[src/rtl/quad_updown_decoder.sv]
// Quadrature phase receiver: synchronizes encoder phases a/b, decodes 4x Gray-code
// edges into up/down steps on a wrapping position, and flags illegal double edges.
module quad_updown_decoder #(
  parameter int WIDTH       = 4,
  parameter int SYNC_STAGES = 2
) (
  input  logic             clock,
  input  logic             reset,
  input  logic             a,
  input  logic             b,
  input  logic             clear,
  input  logic             err_clr,
  output logic [WIDTH-1:0] y,
  output logic             dir,
  output logic             step,
  output logic             err
);

  // state | meaning
  // PRIME | load prev from the synchronized pins for SYNC_STAGES+1 edges; no decode
  // RUN   | decode every edge of prev -> s into up/down steps or an illegal flag
  typedef enum logic {PRIME, RUN} state_t;

  localparam int CW = $clog2(SYNC_STAGES + 1) + 1;

  state_t                 state;
  logic [CW-1:0]          prime_cnt;
  logic [SYNC_STAGES-1:0] a_sync;
  logic [SYNC_STAGES-1:0] b_sync;
  logic [1:0]             prev;
  logic [1:0]             s;
  logic                   fwd;
  logic                   bwd;
  logic                   illegal;

  // Up sequence is 00 -> 10 -> 11 -> 01 -> 00 (A leads B).
  function automatic logic [1:0] up_next(input logic [1:0] p);
    case (p)
      2'b00:   return 2'b10;
      2'b10:   return 2'b11;
      2'b11:   return 2'b01;
      default: return 2'b00;
    endcase
  endfunction

  function automatic logic [1:0] dn_next(input logic [1:0] p);
    case (p)
      2'b00:   return 2'b01;
      2'b01:   return 2'b11;
      2'b11:   return 2'b10;
      default: return 2'b00;
    endcase
  endfunction

  assign s       = {a_sync[SYNC_STAGES-1], b_sync[SYNC_STAGES-1]};
  assign fwd     = (s == up_next(prev));
  assign bwd     = (s == dn_next(prev));
  assign illegal = ((s ^ prev) == 2'b11);

  always_ff @(posedge clock or posedge reset) begin
    if (reset) begin
      state     <= PRIME;
      prime_cnt <= CW'(SYNC_STAGES);
      a_sync    <= '0;
      b_sync    <= '0;
      prev      <= 2'b00;
      y         <= '0;
      dir       <= 1'b0;
      step      <= 1'b0;
      err       <= 1'b0;
    end else begin
      a_sync <= {a_sync[SYNC_STAGES-2:0], a};
      b_sync <= {b_sync[SYNC_STAGES-2:0], b};
      prev   <= s;
      step   <= 1'b0;
      if (clear) y <= '0;
      case (state)
        PRIME: begin
          if (prime_cnt == '0) state <= RUN;
          else                 prime_cnt <= prime_cnt - CW'(1);
          if (err_clr) err <= 1'b0;
        end
        RUN: begin
          // A coincident illegal edge wins over err_clr.
          if (illegal)      err <= 1'b1;
          else if (err_clr) err <= 1'b0;
          if (!clear) begin
            if (fwd) begin
              y    <= y + WIDTH'(1);
              dir  <= 1'b1;
              step <= 1'b1;
            end else if (bwd) begin
              y    <= y - WIDTH'(1);
              dir  <= 1'b0;
              step <= 1'b1;
            end
          end
        end
        default: state <= PRIME;
      endcase
    end
  end

endmodule

[config.mk]
export PLATFORM = ihp-sg13g2
export DESIGN_NAME = quad_updown_decoder
export DESIGN_NICKNAME = d
export VERILOG_FILES = /design/src/rtl/quad_updown_decoder.sv
export SDC_FILE = /design/constraint.sdc
export NUM_CORES = 1
export LEC_CHECK = 0
export ABC_AREA = 1
export BUFFER_PORTS_ARGS = -buffer_cell sg13g2_buf_2
export CAP_MARGIN = 20
export CORE_AREA = 30 30 93 96
export DETAILED_ROUTE_END_ITERATION = 7
export DIE_AREA = 0 0 123 126
export GPL_ROUTABILITY_DRIVEN = 1
export SLEW_MARGIN = 20
export SYNTH_ARGS = -nofsm -noshare
export SYNTH_HDL_FRONTEND = slang
export SYNTH_SLANG_ARGS = --single-unit
[constraint.sdc]
create_clock -name clock -period 1.56 [get_ports clock]
set_input_delay 0.156 -clock clock [delete_from_list [all_inputs] [get_ports clock]]
set_output_delay 0.156 -clock clock [all_outputs]
set_load 0.01 [all_outputs]
==> results of run 1 <==
state kept, by name, indices dropped and copies added, names as in the netlist:
name and count:
state 1, step 1, y 4, b_sync 2
prev 2, err 1, dir 1, prime_cnt 3
a_sync 2
stage by stage:
| stage | instances | setup slack, ps | power [uW] | cell area [sq um] | hold slack, ps |
|---|---|---|---|---|---|
| 2_1_floorplan | 87 | 810 | 712 | 1450 | 184 |
| 3_3_place_gp | 101 | 715 | 755 | 1570 | 185 |
| 3_5_place_dp | 101 | 715 | 757 | 1570 | 185 |
| 4_1_cts | 109 | 709 | 919 | 1630 | 47.4 |
| 5_1_grt | 109 | 617 | 952 | 1630 | 27.2 |
| 6_report | 109 | 706 | 907 | 1630 | 59.5 |
cells in the final DEF (no fill, tap or decap), types with 2 or more instances in the layout:
| cell type | instances |
|---|---|
| buf_2 | 17 |
| buf_1 | 2 |
| nand2b_1 | 2 |
| nor2_1 | 10 |
| xnor2_1 | 6 |
| nand3_1 | 4 |
| xor2_1 | 2 |
| a21oi_1 | 9 |
| nand2_2 | 5 |
| nand2_1 | 13 |
| dfrbpq_1 | 17 |
| inv_1 | 13 |
| o21ai_1 | 4 |
layout make-up:
| class | count | area (sq um) | area share |
|---|---|---|---|
| clock buffer | 5 | 45.4 | 0.0278 |
| clock inverter | 3 | 16.3 | 0.0100 |
| inverter | 12 | 72.6 | 0.0445 |
| multi-input combinational | 58 | 541 | 0.331 |
| sequential | 17 | 833 | 0.511 |
| timing repair buffer | 14 | 123 | 0.0756 |
power groups by stage:
| stage | logic [uW] | clock network, uW | registers, uW |
|---|---|---|---|
| global placement | 115 | 0 | 639 |
| CTS | 117 | 169 | 633 |
| detailed placement | 116 | 0 | 641 |
| floorplan | 69.7 | 0 | 642 |
| global route | 129 | 188 | 635 |
| finish | 113 | 162 | 632 |
final timing paths:
kind | startpoint | end | slack [ps]
setup / recovery | b_sync[1] | y[0] | 710
hold / removal | b | b_sync[0] | 60
setup reg to reg | b_sync[1] | y[0] | 710
hold reg to reg | b_sync[0] | b_sync[1] | 190
max in group asynchronous | reset | y[3] | 1090
min in group asynchronous | reset | prime_cnt[2] | 190
cells by family (layout without fill, tap and decap cells):
group / after synthesis / after routing
and+or+nand+nor: 36 / 36
DFF: 17 / 17
AOI/OAI and AO/OA: 14 / 14
xor gates and xnor gates: 8 / 8
buffers and inverters: 12 / 34
metal layers:
| layer | routed length (um) | part of all wire |
|---|---|---|
| Metal4 | 49 | 0.022 |
| Metal3 | 837 | 0.37 |
| Metal2 | 1360 | 0.60 |
| Metal5 | 0 | 0 |
==> flow_metrics.env, run 1 <==
export IMPL_synth_simple_area_share=0.205
export IMPL_critical_path_cell_chain="xor2_1, nand2_2, nand2_2, nand3_1, nand2_1, nor2_1"
export IMPL_critPathKind="flop to flop"
export IMPL_fin_tns_setup_ps=0
export IMPL_synth_top_area_cell="dfrbpq_1"
export IMPL_drive_gt1_frac=0.229
export IMPL_grt_pass1_vias=596
export IMPL_metal4_usage=0
export IMPL_crit_family="simple AND/OR/NAND/NOR gates"
export IMPL_synth_comb_area_leader="simple AND/OR/NAND/NOR gates"
export IMPL_rows=17
export IMPL_min_path_type="input port to flop"
export IMPL_internal_power_uw=734
export IMPL_ys_seq_elements=17
export IMPL_p_per_area_mw_per_mm2=556
export IMPL_clkTransAtPathRegs_ps=50
export IMPL_peakVddDrop_uv=3120
export IMPL_nFillCells=249
export IMPL_synth_cells=87
export IMPL_diodes=0
export IMPL_antenna_found_initial=0
export IMPL_reg2reg_depth=6
export IMPL_wirelength_um=2240
export IMPL_core_sq_mm=0.00401
export IMPL_htreeDepth=2
export IMPL_hpwl_um=1840
export IMPL_cp_arrival_ps=930
export IMPL_cts_made_buffers=5
export IMPL_place_port_buffers=12
export IMPL_switching_share=0.190
export IMPL_fin_crit_sh=0.547
export IMPL_maxClockFrequency_mhz=1170
export IMPL_overflow=0
export IMPL_p_sw_uw=172
export IMPL_worstMarginPinSlew_ps=210
export IMPL_die_area_sq_mm=0.0155
export IMPL_dieHeight_um=126
export IMPL_cts_setup_buffers=0
export IMPL_drv_cap=0
export IMPL_top_usage_layer="Metal2"
export IMPL_via_count=548
export IMPL_synth_top_area_frac=0.576
export IMPL_ctsResizeCount=0
export IMPL_drc=0
export IMPL_via_per_inst=5.03
export IMPL_area_growth_pct=12.8
export IMPL_hold_depth=1
export IMPL_combPwrFrac=0.124
export IMPL_power_share_clock=0.179
export IMPL_cp_start_kind="flop"
export IMPL_yosysMostFrequentCell="dfrbpq_1"
export IMPL_p_seq_frac=0.697
export IMPL_slowest_stage="dfrbpq_1"
export IMPL_path_max_fanout=5
export IMPL_track_usage=0.0220
export IMPL_synthXorXnorAreaFrac=0.0803
export IMPL_status="complete, no violations"
export IMPL_finalHoldViolCount=0
export IMPL_antenna_left=0
export IMPL_final_setup_viol_count=0
export IMPL_crit_buf_inv=0
export IMPL_yosysWarnings=1
export IMPL_grt_pass1_wl_um=3680
export IMPL_rsz0062_at_grt="no"
export IMPL_crit_path_end_kind="flop"
export IMPL_drv_fanout=0
export IMPL_grt_metal2_usage=0.0615
export IMPL_synth_commonest_cells="17 x dfrbpq_1, 13 x nand2_1, 10 x inv_1, 10 x nor2_1, 9 x a21oi_1"
export IMPL_clockBufferDepth=2
export IMPL_drtPass1Iterations=3
export IMPL_cts_tree="built"
export IMPL_drtIter0Drc=12
export IMPL_synth_area_per_cell_sq_um=16.6
export IMPL_syn_nets=93
export IMPL_boundaryPins=13
export IMPL_muxShareOfSynthArea=0
export IMPL_wl_per_cell_um=20.6
export IMPL_slew_headroom=0.916
export IMPL_synth_area_leaders="dfrbpq_1 58%, nand2_1 6.5%, xnor2_1 6.0%"
export IMPL_cp_depth=6
export IMPL_n_tap_cell=0
export IMPL_clock_root_buffer="buf_2"
export IMPL_use_metal3=0.0306
export IMPL_synthDistinctLibCells=16
export IMPL_fin_crit_ps=854
export IMPL_leakagePower_uw=0.156
export IMPL_grt_max_degree=9
export IMPL_synth_compound_area_frac=0.0891
export IMPL_required_ps=1630
export IMPL_clock_sinks=17
export IMPL_start_util=0.361
export IMPL_fin_util=0.407
export IMPL_gp_congestion=0.484
export IMPL_synth_seq_area_share=0.576
export IMPL_die_w_um=123
export IMPL_synth_main_ff_cell="dfrbpq_1"
export IMPL_slew_viol_final=0
export IMPL_finalClockSkew_ps=2.66
export IMPL_max_stage_delay_ps=240
export IMPL_clock_latency_ps=180
export IMPL_synth_area_sq_mm=0.00145
export IMPL_fin_nets=114
export IMPL_hold_buffers=0
export IMPL_cpMostUsedCell="nand2_2"
No activity file was read; power rests on OpenSTA's default activity.
==> run 2: changes to the inputs <==
clock period = 0.8 ns   (was 1.56 ns; I/O delays follow)
==> run 2 against run 1 <==
Effect of this change: the run now ends with negative setup slack unresolved; clock-buffer cell count unchanged; global-route usage up 0.15 points; first-iteration DRC count up 100%; critical path type unchanged; clock skew up 6.6 ps; wire length up 8.2%.
==> flow_metrics.env, run 2 (synthesized netlist as in run 1, its figures left out) <==
export IMPL_holdWs_ps=26.1
export IMPL_finalClockSkew_ps=9.26
export IMPL_status="complete, but fails checks"
export IMPL_wirelength_um=2430
export IMPL_drive_gt1_frac=0.273
export IMPL_p_sw_uw=357
export IMPL_cts_tree="built"
export IMPL_grt_pass1_wl_um=3890
export IMPL_switching_share=0.197
export IMPL_top_layer_used="Metal4"
export IMPL_via_count=623
export IMPL_dr_wl_metal3_um=893
export IMPL_drc=0
export IMPL_final_setup_viol_count=5
export IMPL_peakVddDrop_uv=5520
export IMPL_rsz0062_at_grt="yes"
export IMPL_drtIter0Drc=24
export IMPL_boundaryPins=13
export IMPL_maxClockFrequency_mhz=1190
export IMPL_slew_viol_final=0
export IMPL_track_usage=0.0236
export IMPL_area_growth_pct=21.3
export IMPL_layout_common_cells="19 x buf_2, 13 x inv_1, 13 x nand2_1, 13 x dfrbpq_1, 10 x buf_1"
export IMPL_fin_crit_sh=1.05
export IMPL_die_area_sq_mm=0.0155
export IMPL_fin_crit_ps=837
export IMPL_clkTransAtPathRegs_ps=60
export IMPL_cpMostUsedCell="nand2_2"
export IMPL_top_regs="y: 4 flops, prime_cnt: 3 flops"
export IMPL_grt_max_degree=9
export IMPL_combPwrFrac=0.141
export IMPL_p_seq_frac=0.678
export IMPL_overflow=0
export IMPL_violations="negative setup slack"
export IMPL_drtPass1Iterations=4
export IMPL_clock_sinks=17
export IMPL_start_util=0.361
export IMPL_htreeDepth=2
export IMPL_clock_root_buffer="buf_2"
export IMPL_antenna_found_initial=0
export IMPL_layout_commonest_cell="buf_2"
export IMPL_core_sq_mm=0.00401
export IMPL_worstMarginPinSlew_ps=220
export IMPL_cp_arrival_ps=910
export IMPL_clockBufferDepth=2
export IMPL_finalHoldViolCount=0
export IMPL_cts_made_buffers=5
export IMPL_largest_reg_flops=4
export IMPL_antenna_left=0
export IMPL_path_max_fanout=5
export IMPL_pre_cts_slack_ps=-23.9
export IMPL_max_stage_delay_ps=220
export IMPL_gp_congestion=0.482
export IMPL_wl_metal2_um=1480
export IMPL_required_ps=880
export IMPL_p_per_area_mw_per_mm2=1030
export IMPL_crit_family="simple AND/OR/NAND/NOR gates"
export IMPL_die_w_um=123
export IMPL_grt_pass1_vias=622
export IMPL_critPathKind="flop to flop"
export IMPL_fin_nets=126
export IMPL_drv_fanout=0
export IMPL_critical_path_cell_chain="xnor2_1, nand2_2, nand2_2, nand3_1, nand2_1, nor2_2"
export IMPL_dieHeight_um=126
export IMPL_wl_metal4_um=52
export IMPL_hpwl_um=1910
export IMPL_largest_register="y"
export IMPL_slew_headroom=0.912
export IMPL_wl_per_cell_um=20.1
export IMPL_drv_cap=0
export IMPL_crit_buf_inv=0
export IMPL_internal_power_uw=1450
export IMPL_crit_path_end_kind="flop"
export IMPL_setup_ws_ps=-37.1
export IMPL_cp_start_kind="flop"
export IMPL_via_per_inst=5.15
export IMPL_clock_latency_ps=190
export IMPL_diodes=0
export IMPL_slowest_stage="dfrbpq_2"
export IMPL_min_path_type="input port to flop"
export IMPL_rows=17
export IMPL_place_port_buffers=12
export IMPL_cts_setup_buffers=0
export IMPL_leakagePower_uw=0.147
export IMPL_power_share_clock=0.181
export IMPL_n_tap_cell=0
==> run 2: metal layers <==
layer / track usage / vias up
Metal1: - / 353
Metal2: 0.0684 / 261
Metal3: 0.0308 / 9
Metal4: 0 / 0
Metal5: 0 / -
==> run 2: final timing paths <==
kind / start / to / slack (ps) / depth (start not counted)
max in group asynchronous: reset / y[2] / 400 / 3
worst max-delay path: prev[0] / y[0] / -40 / 6
worst max register to register: prev[0] / y[0] / -40 / 6
worst min register to register: a_sync[0] / a_sync[1] / 200 / 0
min in group asynchronous: reset / a_sync[0] / 120 / 2
worst min-delay path: err_clr / err / 30 / 2
==> run 2: layout make-up <==
type                    instances  area (sq um)
clock buffers                   5          45.4
clock inverters                 3          16.3
fillers                       257          2260
inverters                      12          72.6
multi-input cells              58           548
flip-flops and latches         17           840
repair buffers                 26           232
==> run 2: repair_timing <==
action	in CTS	in global routing
endpoints found under the hold margin	2	0
resized for setup	5	2
hold buffers	2	0
pin swaps	6	4
endpoints found under the setup margin	5	7
==> run 2: power by group through the flow <==
stage	sequential (uW)	combinational [uW]	clock, uW
floorplan	1250	136	0
global placement	1240	245	0
detailed placement	1240	249	0
CTS	1230	260	341
global route	1230	290	372
finish	1230	255	327
==> run 2: through the flow <==
step / total power, uW / cells / utilization / area, sq um / setup TNS [ps]
floorplan: 1390 / 87 / - / 1450 / 0
global placement: 1480 / 111 / 0.410 / 1640 / -8.68
detailed placement: 1490 / 111 / 0.410 / 1640 / -28.6
CTS: 1830 / 121 / 0.436 / 1750 / -64.8
global route: 1890 / 121 / 0.438 / 1750 / -470
finish: 1810 / 121 / 0.438 / 1750 / -110
==> run 3: changes to the inputs <==
ABC_AREA = default   (was 1)
==> run 3 against run 2 <==
Effect of this change: the run still ends with negative setup slack unresolved; sequential power rose by 3%; worst hold slack gained 5.9 ps; via count is 3.2% higher; clock skew is 5.5 ps lower; total power up 9.8%; flip-flop and latch count is the same; critical path depth stayed put.
==> flow_metrics.env, run 3 <==
export IMPL_largest_register="y"
export IMPL_synth_area_leaders="dfrbpq_1 61%, xor2_1 7.5%, xnor2_1 4.3%"
export IMPL_required_ps=870
export IMPL_dr_wl_metal3_um=1000
export IMPL_clock_root_buffer="buf_2"
export IMPL_critPathKind="flop to flop"
export IMPL_clockBufferDepth=2
export IMPL_fin_util=0.464
export IMPL_rsz0062_at_grt="yes"
export IMPL_placed_area_sq_mm=0.00164
export IMPL_gp_congestion=0.471
export IMPL_slowest_stage="or4_2"
export IMPL_critical_path_cell_chain="xnor2_1, buf_2, or4_2, a21oi_2, o21ai_1, a21oi_1"
export IMPL_p_sw_uw=421
export IMPL_leakagePower_uw=0.145
export IMPL_wl_metal4_um=100
export IMPL_final_area_sq_mm=0.00186
export IMPL_synth_top_area_frac=0.612
export IMPL_reg2reg_depth=6
export IMPL_die_area_sq_mm=0.0155
export IMPL_yosysWarnings=1
export IMPL_top_regs="y: 4 flops, prime_cnt: 3 flops"
export IMPL_rows=17
export IMPL_hold_depth=2
export IMPL_top_layer_used="Metal4"
export IMPL_power_share_clock=0.164
export IMPL_boundaryPins=13
export IMPL_finalHoldViolCount=0
export IMPL_cp_start_kind="flop"
export IMPL_start_util=0.339
export IMPL_fin_nets=124
export IMPL_switching_share=0.211
export IMPL_cts_tree="built"
export IMPL_cp_arrival_ps=1050
export IMPL_finalNonFillerCells=119
export IMPL_antenna_found_initial=0
export IMPL_htreeDepth=2
export IMPL_diodes=0
export IMPL_layout_commonest_cell="buf_2"
export IMPL_synth_seq_area_share=0.612
export IMPL_slew_viol_final=0
export IMPL_drtIter0Drc=51
export IMPL_clock_latency_ps=190
export IMPL_synth_top_area_cell="dfrbpq_1"
export IMPL_violations="negative setup slack"
export IMPL_antenna_left=0
export IMPL_max_stage_delay_ps=210
export IMPL_n_tap_cell=0
export IMPL_crit_path_end_kind="flop"
export IMPL_internal_power_uw=1570
export IMPL_status="complete, but fails checks"
export IMPL_min_path_type="input port to flop"
export IMPL_peakVddDrop_uv=5810
export IMPL_finalClockSkew_ps=3.76
export IMPL_final_setup_viol_count=6
export IMPL_drive_gt1_frac=0.336
export IMPL_synth_commonest_cells="17 x dfrbpq_1, 7 x nor2_1, 7 x xor2_1"
export IMPL_yosysMostFrequentCell="dfrbpq_1"
export IMPL_wirelength_um=2710
export IMPL_largest_reg_flops=4
export IMPL_fin_tns_setup_ps=-867
export IMPL_worstMarginPinSlew_ps=186
export IMPL_area_growth_pct=36.8
export IMPL_synth_area_per_cell_sq_um=19.7
export IMPL_overflow=0
export IMPL_maxClockFrequency_mhz=1020
export IMPL_drtPass1Iterations=4
export IMPL_wl_metal2_um=1610
export IMPL_die_w_um=123
export IMPL_crit_buf_inv=1
export IMPL_clkTransAtPathRegs_ps=60
export IMPL_synth_cells=69
export IMPL_fin_crit_sh=1.23
export IMPL_ys_seq_elements=17
export IMPL_cp_depth=6
export IMPL_fin_crit_ps=981
export IMPL_place_port_buffers=12
export IMPL_grt_max_degree=9
export IMPL_synth_main_ff_cell="dfrbpq_1"
export IMPL_grt_pass1_wl_um=4120
export IMPL_pre_cts_slack_ps=-190
export IMPL_dieHeight_um=126
export IMPL_grt_pass1_vias=643
export IMPL_slew_headroom=0.926
export IMPL_synthDistinctLibCells=18
export IMPL_dp_cells=101
export IMPL_syn_nets=75
export IMPL_layout_common_cells="24 x buf_2, 19 x buf_1, 12 x dfrbpq_1"
export IMPL_hpwl_um=1890
export IMPL_drc=0
export IMPL_crit_family="compound AO/OA/AOI/OAI gates"
export IMPL_core_sq_mm=0.00401
export IMPL_path_max_fanout=4
export IMPL_via_per_inst=5.40
export IMPL_p_seq_frac=0.638
export IMPL_cts_made_buffers=5
export IMPL_drv_cap=0
export IMPL_drv_fanout=0
export IMPL_via_count=643
export IMPL_synth_area_sq_mm=0.00136
export IMPL_track_usage=0.0253
export IMPL_wl_per_cell_um=22.8
export IMPL_combPwrFrac=0.199
export IMPL_clock_sinks=17
export IMPL_setup_ws_ps=-181
export IMPL_p_per_area_mw_per_mm2=1070
[run 3: stage by stage]
stage,hold WS [ps],total power [uW]
6_report,32.0,1990
4_1_cts,20.1,1980
3_5_place_dp,171,1620
5_1_grt,1.39,2080
2_1_floorplan,112,1450
3_3_place_gp,172,1610
[run 3: layer usage]
layer / up-vias / track usage
Metal5: - / 0
Metal4: 0 / 0
Metal3: 16 / 0.0356
Metal2: 277 / 0.0699
Metal1: 350 / -
[run 3: worst paths after layout]
check / start / end / slack, ps
min reg2reg: a_sync[0] / a_sync[1] / 200
max: b_sync[1] / y[3] / -180
max in group asynchronous: reset / prime_cnt[0] / 420
max reg2reg: b_sync[1] / y[3] / -180
min in group asynchronous: reset / y[0] / 220
min: err_clr / err / 30
[run 3: cells by family (layout without fill, tap and decap cells)]
family | count (synthesis) | in the layout | synth area share
AND/OR/NAND/NOR | 26 | 26 | 0.179
XOR/XNOR | 11 | 11 | 0.117
flip-flops | 17 | 17 | 0.612
AO/OA/AOI/OAI | 11 | 11 | 0.0760
buffers and inverters | 4 | 54 | 0.0160
[run 3: layout make-up]
cell class	count	area (sq um)
Timing Repair Buffer	42	390
Clock buffer	5	45.4
Multi-Input combinational cell	48	546
Fill cell	239	2150
Inverter	4	21.8
Sequential cell	17	842
Clock inverter	3	16.3
[run 3: power groups by stage]
stage	Clock, uW	Sequential (uW)	Combinational [uW]
global route	372	1280	437
detailed placement	0	1280	339
global placement	0	1280	334
CTS	339	1270	373
finish	325	1270	396
floorplan	0	1300	152
[run 3: timing repair]
item | 4_1_cts | 5_1_grt
gates resized for setup | 6 | 8
setup endpoints to repair | 6 | 8
hold endpoints to repair | 2 | 0
hold buffers | 2 | 0
setup buffers | 8 | 3
pin swaps | 11 | 11
